## src/rtl/div_pkg.sv

```systemverilog
// Shared definitions for the iterative restoring divider.
package div_pkg;

    localparam int DIV_W = 32;
    localparam int CNT_W = 6;

    typedef enum logic [1:0] {
        IDLE = 2'd0,
        RUN  = 2'd1,
        FIN  = 2'd2
    } state_e;

    // Unsigned magnitude of an operand; -2^31 maps to 32'h8000_0000.
    function automatic logic [DIV_W-1:0] mag(input logic [DIV_W-1:0] v, input logic sgn);
        logic [DIV_W-1:0] res;
        if (sgn && v[DIV_W-1]) begin
            res = ~v + 32'd1;
        end else begin
            res = v;
        end
        return res;
    endfunction

endpackage

```

## src/rtl/div_step.sv

```systemverilog
// One restoring division step: shift in a dividend bit, try to subtract.
module div_step
    import div_pkg::*;
(
    input  logic [DIV_W-1:0] rem,
    input  logic             bit_in,
    input  logic [DIV_W-1:0] divisor,
    output logic [DIV_W-1:0] rem_next,
    output logic             q_bit
);

    logic [DIV_W-1:0] shifted_s;
    logic [DIV_W-1:0] diff_s;
    logic             ge_s;

    // The 33-bit partial remainder is {rem[31], shifted_s}. When its top bit
    // is set it already exceeds any divisor, and the true difference fits in
    // 32 bits, so a wrapped 32-bit subtraction gives the exact result.
    always_comb begin
        shifted_s = {rem[DIV_W-2:0], bit_in};
        diff_s    = shifted_s - divisor;
        ge_s      = rem[DIV_W-1] | (shifted_s >= divisor);
        if (ge_s) begin
            rem_next = diff_s;
            q_bit    = 1'b1;
        end else begin
            rem_next = shifted_s;
            q_bit    = 1'b0;
        end
    end

endmodule

```

## src/rtl/bit32_divider.sv

```systemverilog
// Iterative 32-bit signed/unsigned divider, one quotient bit per clock,
// start/done handshake with fixed 33-cycle latency.
module bit32_divider
    import div_pkg::*;
#(
    parameter int WIDTH = 32
) (
    input  logic             clk,
    input  logic             rst_n,
    input  logic             start,
    input  logic [WIDTH-1:0] dividend,
    input  logic [WIDTH-1:0] divider,
    input  logic             s,
    output logic [WIDTH-1:0] quotient,
    output logic [WIDTH-1:0] remainder,
    output logic             error,
    output logic             busy,
    output logic             done
);

    state_e           state_q;
    logic [CNT_W-1:0] cnt_q;
    logic [DIV_W-1:0] dvd_q;       // dividend magnitude shifting out, quotient bits shifting in
    logic [DIV_W-1:0] dvs_q;       // divisor magnitude
    logic [DIV_W-1:0] rem_q;       // partial remainder
    logic [DIV_W-1:0] orig_q;      // original dividend, returned on divide-by-zero
    logic             neg_quo_q;
    logic             neg_rem_q;
    logic             zero_q;
    logic [DIV_W-1:0] quotient_q;
    logic [DIV_W-1:0] remainder_q;
    logic             error_q;
    logic             busy_q;
    logic             done_q;

    logic [DIV_W-1:0] rem_d;
    logic             q_bit_d;
    logic [DIV_W-1:0] quo_fix_d;
    logic [DIV_W-1:0] rem_fix_d;

    div_step u_step (
        .rem      (rem_q),
        .bit_in   (dvd_q[DIV_W-1]),
        .divisor  (dvs_q),
        .rem_next (rem_d),
        .q_bit    (q_bit_d)
    );

    // Sign fix-up of the magnitude results and the divide-by-zero override.
    always_comb begin
        quo_fix_d = dvd_q;
        rem_fix_d = rem_q;
        if (zero_q) begin
            quo_fix_d = {DIV_W{1'b1}};
            rem_fix_d = orig_q;
        end else begin
            if (neg_quo_q) begin
                quo_fix_d = ~dvd_q + 32'd1;
            end else begin
                quo_fix_d = dvd_q;
            end
            if (neg_rem_q) begin
                rem_fix_d = ~rem_q + 32'd1;
            end else begin
                rem_fix_d = rem_q;
            end
        end
    end

    // Control FSM, iteration datapath and registered result outputs.
    always_ff @(posedge clk or negedge rst_n) begin
        if (!rst_n) begin
            state_q     <= IDLE;
            cnt_q       <= 6'd0;
            dvd_q       <= 32'd0;
            dvs_q       <= 32'd0;
            rem_q       <= 32'd0;
            orig_q      <= 32'd0;
            neg_quo_q   <= 1'b0;
            neg_rem_q   <= 1'b0;
            zero_q      <= 1'b0;
            quotient_q  <= 32'd0;
            remainder_q <= 32'd0;
            error_q     <= 1'b0;
            busy_q      <= 1'b0;
            done_q      <= 1'b0;
        end else begin
            done_q <= 1'b0;
            case (state_q)
                IDLE: begin
                    if (start) begin
                        dvd_q     <= mag(dividend, s);
                        dvs_q     <= mag(divider, s);
                        rem_q     <= 32'd0;
                        orig_q    <= dividend;
                        neg_quo_q <= s & (dividend[DIV_W-1] ^ divider[DIV_W-1]);
                        neg_rem_q <= s & dividend[DIV_W-1];
                        zero_q    <= (divider == 32'd0);
                        cnt_q     <= 6'd0;
                        busy_q    <= 1'b1;
                        state_q   <= RUN;
                    end else begin
                        state_q   <= IDLE;
                    end
                end
                RUN: begin
                    rem_q <= rem_d;
                    dvd_q <= {dvd_q[DIV_W-2:0], q_bit_d};
                    if (cnt_q == 6'd31) begin
                        cnt_q   <= 6'd0;
                        busy_q  <= 1'b0;
                        state_q <= FIN;
                    end else begin
                        cnt_q   <= cnt_q + 6'd1;
                    end
                end
                FIN: begin
                    quotient_q  <= quo_fix_d;
                    remainder_q <= rem_fix_d;
                    error_q     <= zero_q;
                    done_q      <= 1'b1;
                    state_q     <= IDLE;
                end
                default: begin
                    busy_q  <= 1'b0;
                    cnt_q   <= 6'd0;
                    state_q <= IDLE;
                end
            endcase
        end
    end

    assign quotient  = quotient_q;
    assign remainder = remainder_q;
    assign error     = error_q;
    assign busy      = busy_q;
    assign done      = done_q;

endmodule

```

## config.mk

```make
export PLATFORM = ihp-sg13g2
export DESIGN_NAME = bit32_divider
export DESIGN_NICKNAME = d
export VERILOG_FILES = /design/src/rtl/div_pkg.sv /design/src/rtl/div_step.sv /design/src/rtl/bit32_divider.sv
export SDC_FILE = /design/constraint.sdc
export NUM_CORES = 1
export LEC_CHECK = 0
export ABC_AREA = 1
export BUFFER_PORTS_ARGS = -buffer_cell sg13g2_buf_2
export CORE_MARGIN = 20
export CORE_UTILIZATION = 35
export CTS_CLUSTER_SIZE = 6
export DETAILED_ROUTE_END_ITERATION = 12
export HOLD_SLACK_MARGIN = 0.05
export PLACE_DENSITY = 0.66
export SKIP_CTS_REPAIR_TIMING = 1
export SYNTH_ARGS = -nofsm -noshare
export SYNTH_HDL_FRONTEND = slang
export SYNTH_SLANG_ARGS = --single-unit
export TNS_END_PERCENT = 20
```

## constraint.sdc

```tcl
create_clock -name clk -period 2.48 [get_ports clk]
set_input_delay 0.124 -clock clk [delete_from_list [all_inputs] [get_ports clk]]
set_output_delay 0.124 -clock clk [all_outputs]
set_load 0.05 [all_outputs]
```

==> results of run 1 <==
[Yosys cell counts, types with 30 or more instances]
cell type | number | area [um2]
dfrbpq_1 | 206 | 10100
nand2_1 | 181 | 1310
o21ai_1 | 176 | 1600
nor2_1 | 168 | 1220
inv_1 | 155 | 844
a21oi_1 | 139 | 1260
xnor2_1 | 123 | 1790
a22oi_1 | 70 | 759
buf_1 | 47 | 341
nand3_1 | 37 | 336
nand2b_1 | 35 | 318
nor2_2 | 33 | 359
buf_8 | 30 | 708
[final cells by class]
| type | instances | area, um2 |
|---|---|---|
| fillers | 3802 | 35300 |
| multi-input cells | 1063 | 10400 |
| flip-flops and latches | 206 | 10100 |
| repair buffers | 483 | 4270 |
| clock buffers | 49 | 2030 |
| inverters | 184 | 1090 |
| clock inverters | 1 | 10.9 |
[layer usage]
layer   track usage  wire length, um  share of wire
Metal2        0.167            24400           0.51
Metal3        0.119            21700           0.46
Metal4     0.000799             1260          0.027
Metal5            0                0              0
[power by group]
group	internal, mW	switching [mW]	total [mW]
combinational	2.82	4.15	6.97
sequential	6.60	0.750	7.35
clock	2.60	1.13	3.73
total	12.0	6.03	18.0
[critical path, delay by kind of cell, from the launching register on]
family	cells	cell delay [ps]
buffers and inverters	3	240
and+or+nand+nor	31	2060
DFF	1	210
AOI/OAI and AO/OA	3	150
[registers in the layout (all words and copies together), names as in the netlist]
register / count
dvd_q: 32
dvs_q: 32
orig_q: 32
quotient: 32
rem_q: 32
remainder: 32
cnt_q: 6
state_q: 2
busy: 1
done: 1
error: 1
neg_quo_q: 1
neg_rem_q: 1
zero_q: 1
[cell usage in the layout, fill, tap and decap left out, types with 17 or more instances in the layout]
master	count
buf_2	140
nand2b_1	33
a21oi_1	126
dlygate4sd3_1	32
o21ai_1	176
dfrbpq_1	202
buf_1	298
xnor2_1	123
xor2_1	21
inv_1	155
nor2_1	164
nor2_2	37
nand2_2	32
a22oi_1	70
buf_16	41
inv_2	24
buf_8	19
nand3_1	37
nand2_1	169
a21oi_2	17
[logic make-up (layout without fill, tap and decap cells)]
group | Yosys count | after routing | synth area share
flip-flops | 206 | 206 | 0.448
XOR/XNOR | 144 | 144 | 0.0927
AND/OR/NAND/NOR | 519 | 519 | 0.191
multiplexers | 8 | 8 | 0.00644
buffers and inverters | 264 | 717 | 0.0970
AO/OA/AOI/OAI | 392 | 392 | 0.165
[final timing paths]
| check | from | endpoint | slack, ps | cells past startpoint |
|---|---|---|---|---|
| max in group asynchronous | rst_n | cnt_q[5]$_DFFE_PN0P_ | 1650 | 4 |
| hold reg to reg | cnt_q[5]$_DFFE_PN0P_ | cnt_q[5]$_DFFE_PN0P_ | 270 | 2 |
| hold / removal | dividend[14] | orig_q[14]$_DFFE_PN0P_ | 60 | 3 |
| min in group asynchronous | rst_n | remainder[1]$_DFFE_PN0P_ | 220 | 2 |
| setup reg to reg | rem_q[0]$_DFFE_PN0P_ | rem_q[3]$_DFFE_PN0P_ | -290 | 37 |
| setup / recovery | rem_q[0]$_DFFE_PN0P_ | rem_q[3]$_DFFE_PN0P_ | -290 | 37 |
==> impl_results.md, run 1 <==
* Outcome: complete, but fails checks
* Failing checks: setup timing
* Worst-Skew Late Latency at around 310 ps
* 1st-pass router iterations at 4
* Max-fanout violation count at 0
* First-pass GRT wire length at 72,300 um
* Core area at roughly 0.063 mm2
* Final hold slack at 55.5 ps
* Slew Limit Fails at 0
* Worst min path class: input pin to flop
* Initial antenna violation count at 0
* Largest net degree at the start of global routing at 9
* #FFs+latches synth at 206
* Vias in the first global route at 11,200
* Well Taps at 0
* Clock root cell: buf_8
* Post-DR wirelength/cell at 23.8 um
* Leak at around 2400 nW
* Final HPWL DP at 38,500 um
* Worst EP arrival at 2960 ps
* Die H at 294 um
* Final Critical Period at 2770 ps
* Sequential area share after synthesis at 0.448
* Fin cells at 1,986
* Tot GR Track Use at 0.0704
* Setup Skew at ~12 ps
* Die extent in x at 294 um
* Post-route cell area at 0.0279 mm2
* Slowest-stage cell, CP: dfrbpq_2
* IO Port Bufs at 134
* Startpoint types: flop
* Starting DRC count in detailed routing at 470
* Synth Flop Type: dfrbpq_1
* # rows at 66
* Fin crit share at 1.12
* CTS tree: built
* Final Hold Fails at 0
* Crit path required time at 2660 ps
* Total number of vias at 11,200
* Crit end category: flop
* Die Footprint at between 0.08 and 0.09 mm2
* Area Overhead vs Synth at 23.8%
* Post-layout util at 0.441
* Total CTS buffers at 44
* Net count after synthesis at between 1,500 and 2,000
* Max-Cap Viols at 0
* Mapped Area at about 0.023 mm2
* Worst-margin pin slew at 852 ps
* RSZ-0062 raised after global routing: yes
* Synth cell types at 31
* Worst-path clk slew at 20 ps
* CTS max path bufs at 3
* Routability congestion estimate at 0.485
* ANT nets after route at 0
* Share of cells above drive strength 1 at 0.173
* I/O Pins at 135
* Power Density at between 600 and 700 mW/mm2
* Synth Area per Inst at roughly 15 um2
* ANT cells at 0
* CTS sink cnt at 206
* Initial Util at 0.357
* Setup violators final at 46
* CTS HTree Levels at 3
* Worst slack, placed at -358 ps
* Worst VDD drop at between 0.015 and 0.02 V
* Post-Route Setup TNS at -10,230 ps
* Setup ws final at -293 ps
* Crit Path Max Fanout at 7
* Dpl cells at between 1,500 and 2,000
* Final wirelength at roughly 47,000 um
* Nets at 2,050
* Worst path most repeated cell: nand2_2
* Post-layout power at between 15 and 20 mW
* DP Area at 0.0250 mm2
* Ys Warns at 1
* Maximum clock rate at 361 MHz
* Critical path class: flop to flop
* Residual DRC at 0
* Synth Instances at 1,533
* Grt ovf at 0
* Max incr delay on CP at 210 ps
* Via/cell ratio at 5.64
* Relative slew slack at 0.660
Note: power is estimated with default switching activity, not from simulation.
==> inputs of run 2 (changes only) <==
- CELL_PAD_IN_SITES_DETAIL_PLACEMENT: unset -> 2
- CELL_PAD_IN_SITES_GLOBAL_PLACEMENT: unset -> 2
- PLACE_DENSITY: 0.66 -> 0.9
==> run 2 against run 1 <==
Against the previous run: the flow still finishes with violations (setup timing); non-clock buffer count up 57; final cell count up 2.9%; maximum frequency down 23%; critical path type unchanged.
==> impl_results.md, run 2 (synthesis gave the netlist of run 1 again) <==
* Tot GR Track Use at 0.104
* 1st-pass router iterations at 5
* Startpoint types: flop
* Crit path required time at roughly 2600 ps
* GRT Metal4 Usage at 0.00425
* Critical Path Start: rem_q[0]$_DFFE_PN0P_
* Final Hold Fails at 0
* Post-DR wirelength/cell at 39.9 um
* CTS sink cnt at a little over 200
* Maximum clock rate at ~280 MHz
* Total number of vias at 13,800
* Worst slack, placed at -549 ps
* Critical path class: flop to flop
* Worst EP arrival at 3780 ps
* CTS HTree Levels at 3
* Total CTS buffers at 44
* Max incr delay on CP at 210 ps
* Grt ovf at 0
* Worst-margin pin slew at 565 ps
* Final hold slack at 56.9 ps
* Worst VDD drop at 0.0140 V
* Share of cells above drive strength 1 at 0.183
* Metal2 Use GR at 0.287
* Hold path endpoint: dvs_q[7]$_DFFE_PN0P_
* P_int at approximately 12 mW
* Clock power share at 0.197
* Crit Path Max Fanout at 2
* Core area at 0.0632 mm2
* Power Density at between 600 and 700 mW/mm2
* CTS tree: built
* Leak at 2330 nW
* ANT nets after route at 0
* Setup ws final at -1140 ps
* ANT cells at 0
* Fin crit share at 1.46
* DP Area at approximately 0.025 mm2
* Starting DRC count in detailed routing at 1,015
* Final Critical Period at 3620 ps
* Max-Cap Viols at 0
* Reg2reg setup slack at -1140 ps
* Hold depth at 3
* Worst path most repeated cell: nor2_2
* Leading cell type in the layout, fill and taps excluded: buf_1
* First-pass GRT wire length at 104,000 um
* Reg-to-reg startpoint: rem_q[0]$_DFFE_PN0P_
* Hold Crit Start: divider[7]
* Reg power frac at 0.382
* RSZ-0062 raised after global routing: yes
* Residual DRC at 0
* Die H at 294 um
* Nets at 2,107
* Die extent in x at between 200 and 300 um
* I/O Pins at about 140
* Area Overhead vs Synth at 25.9%
* R2r worst-path depth at 32
* # rows at 66
* Crit end category: flop
* Worst min path class: input pin to flop
* Routability congestion estimate at approximately 0.48
* Setup violators final at between 70 and 80
* Switching share of total power at 0.390
* Max-fanout violation count at 0
* Psw at 7.74 mW
* Initial Util at 0.357
* Via/cell ratio at 6.74
* Reg2reg end: remainder[31]$_DFFE_PN0P_
* Cell family with most CP delay: simple AND/OR/NAND/NOR gates
* Post-route cell area at 0.0284 mm2
* Outcome: complete, but fails checks
* Metal3 track demand over resource at 0.142
* CTS max path bufs at 3
* Vias in the first global route at 12,900
* Die Footprint at 0.0863 mm2
* Well Taps at 0
* Worst-Skew Late Latency at roughly 320 ps
* Slowest-stage cell, CP: dfrbpq_2
* Final wirelength at slightly above 80,000 um
* Relative slew slack at 0.775
* Post-layout power at 19.8 mW
* Clock root cell: buf_8
* Combinational fraction of design power at 0.420
* Most frequent cells in the layout: buf_1, dfrbpq_1, o21ai_1
* Setup Skew at 12.3 ps
* Initial antenna violation count at 0
* Worst-path clk slew at 30 ps
* Largest net degree at the start of global routing at 9
* Post-Route Setup TNS at -49,320 ps
* Failing checks: setup timing
* IO Port Bufs at 134
* Slew Limit Fails at 0
* Buf/Inv on CP at 8
* GRT Max-Usage Layer: Metal2
* Final HPWL DP at around 49,000 um
[run 2: changes by cell type in the layout (fill, tap and decap cells not counted), sizes merged]
| cell | previous run | this run |
|---|---|---|
| dlygate4sd3 | 32 | 31 |
| buf | 500 | 558 |
[run 2: worst min-delay path: stages]
cell	delay, ps
buf_2	70
xnor2_1	90
a21oi_1	50
[run 2: worst max path at each step]
stage / cells after the start / slack (ps) / end
2_1_floorplan: 32 / -90 / remainder[31]$_DFFE_PN0P_
4_1_cts: 32 / -760 / remainder[31]$_DFFE_PN0P_
3_5_place_dp: 32 / -550 / remainder[31]$_DFFE_PN0P_
3_3_place_gp: 33 / -330 / dvs_q[30]$_DFFE_PN0P_
6_report: 32 / -1140 / remainder[31]$_DFFE_PN0P_
5_1_grt: 31 / -1330 / remainder[31]$_DFFE_PN0P_
[run 2: layer usage]
metal | vias to the layer above | wire length (um)
Metal1 | 6161 | -
Metal2 | 6947 | 45000
Metal3 | 666 | 29800
Metal4 | 2 | 6760
Metal5 | - | 13
[run 2: metrics by stage]
| stage | utilization | std cells |
|---|---|---|
| after floorplan | - | 1533 |
| after global placement | 0.396 | 1892 |
| after detailed placement | 0.396 | 1892 |
| after CTS | 0.428 | 1942 |
| after global routing | 0.449 | 2043 |
| final | 0.449 | 2043 |
[run 2: area by class of cell]
class / count / area (um2)
clock buffers: 49 / 2030
multi-input cells: 1063 / 10400
clock inverters: 1 / 10.9
flip-flops and latches: 206 / 10100
inverters: 184 / 1100
fillers: 4188 / 34800
repair buffers: 540 / 4710
[run 2: power groups by stage]
stage	combinational [mW]	sequential [mW]	clock [mW]
after floorplan	4.36	7.87	0
after global placement	6.45	7.35	0
after detailed placement	6.94	7.45	0
after CTS	7.35	7.50	3.85
after global routing	8.91	7.70	4.04
final	8.33	7.58	3.91
==> inputs of run 3 (changes only) <==
- GPL_TIMING_DRIVEN: unset -> 0
==> run 3 against run 2 <==
Against the previous run: the flow still finishes with violations (setup timing); maximum frequency is 2.3% higher; via count decreased by 3.6%; register-to-register slack gained 80 ps; clock skew increased by 3.5 ps.
==> impl_results.md, run 3 (synthesis gave the netlist of run 1 again) <==
* Outcome: complete, but fails checks
* Failing checks: setup timing
* Final wirelength at 80,400 um
* Dpl cells at 1,770
* Post-DR wirelength/cell at 41.1 um
* Worst min path class: input pin to flop
* Routability congestion estimate at 0.479
* Power Density at 707 mW/mm2
* Die H at 294 um
* Worst-margin pin slew at 376 ps
* Startpoint types: flop
* Slew Limit Fails at 0
* Leading cell type in the layout, fill and taps excluded: buf_1
* Crit Path Max Fanout at 3
* Die Footprint at 0.0863 mm2
* ANT cells at 0
* RSZ-0062 raised after global routing: yes
* Worst-Skew Late Latency at 320 ps
* Final Hold Fails at 0
* Final hold slack at about 48 ps
* R2r worst-path depth at 41
* Worst VDD drop at 0.0222 V
* Most frequent cells in the layout: buf_1, dfrbpq_1, o21ai_1
* Area Overhead vs Synth at 25.7%
* Grt ovf at 0
* CTS max path bufs at 3
* Crit path required time at 2670 ps
* Area of the multi-input gates at 0.0104 mm2
* Critical path class: flop to flop
* Post-Route Setup TNS at -43,140 ps
* CTS tree: built
* Hold depth at 3
* Final HPWL DP at 50,700 um
* Fin crit share at 1.43
* Fin cells at 1,955
* Core area at 0.0632 mm2
* Residual DRC at 0
* Crit end category: flop
* Share of cells above drive strength 1 at 0.196
* Clock root cell: buf_8
* CTS HTree Levels at 3
* Maximum clock rate at 283 MHz
* Fillers at between 4,000 and 5,000
* Worst-path clk slew at 30 ps
* Setup ws final at -1050 ps
* Leak at between 2000 and 2500 nW
* Buf/Inv on CP at 28
* Max-fanout violation count at 0
* Setup Skew at ~16 ps
* # rows at 66
* Nets at 2,019
* Final Critical Period at 3530 ps
* Crit. path cell count at between 40 and 50
* Total number of vias at 13,300
* Worst EP arrival at 3720 ps
* Total CTS buffers at 44
* IO Port Bufs at 134
* Relative slew slack at 0.850
* Initial Util at 0.357
* Max incr delay on CP at between 200 and 250 ps
* Cell family with most CP delay: buffers and inverters
* Tot GR Track Use at 0.102
* Die extent in x at around 290 um
* 1st-pass router iterations at 5
* Well Taps at 0
* ANT nets after route at 0
* First-pass GRT wire length at 100,000 um
* Vias in the first global route at 12,600
* Slowest-stage cell, CP: nand3_1
* I/O Pins at 135
* Setup violators final at 74
* Via/cell ratio at a little under 7
* Storage cell area at 0.0101 mm2
* CTS sink cnt at 206
* Largest net degree at the start of global routing at 9
* Max-Cap Viols at 0
* Starting DRC count in detailed routing at 951
* Initial antenna violation count at 0
* Worst path most repeated cell: buf_1
==> run 3: worst paths after layout <==
path,from,endpoint,slack (ps)
max in group asynchronous,rst_n,remainder[7]$_DFFE_PN0P_,1400
min in group asynchronous,rst_n,rem_q[17]$_DFFE_PN0P_,390
worst min-delay path,divider[22],dvs_q[22]$_DFFE_PN0P_,50
worst min register to register,quotient[24]$_DFFE_PN0P_,quotient[24]$_DFFE_PN0P_,300
worst max-delay path,dvd_q[0]$_DFFE_PN0P_,quotient[13]$_DFFE_PN0P_,-1050
worst max register to register,dvd_q[0]$_DFFE_PN0P_,quotient[13]$_DFFE_PN0P_,-1050
==> run 3: final cells by class <==
| class | instances | share of cell area |
|---|---|---|
| inverter | 184 | 0.0390 |
| multi-input combinational | 1063 | 0.368 |
| timing repair buffer | 374 | 0.125 |
| clock buffer | 49 | 0.0715 |
| sequential | 206 | 0.356 |
| buffer | 78 | 0.0392 |
| clock inverter | 1 | 0.000384 |
==> run 3: stage by stage <==
stage	cell area [um2]	setup slack, ps	util	power [mW]
3_3_place_gp	23800	-600	0.377	14.0
2_1_floorplan	22600	-89.4	-	12.2
6_report	28300	-1050	0.448	20.0
4_1_cts	26600	-1610	0.421	18.7
3_5_place_dp	24600	-1470	0.389	14.6
5_1_grt	28300	-1250	0.448	20.9
==> run 3: worst min-delay path, stage by stage <==
cell and delay [ps]:
buf_2 60, xnor2_1 80, a21oi_1 50
==> run 3: where the power goes <==
group / internal, mW / switching (mW)
registers: 6.60 / 0.874
clock network: 2.60 / 1.29
logic: 3.24 / 5.43
total: 12.4 / 7.60
==> run 3: layer usage <==
metal,vias up,wire length [um],global-route usage
Metal3,648,29500,0.142
Metal4,8,6630,0.00909
Metal2,6634,44200,0.269
Metal5,-,85,0
Metal1,5984,-,-
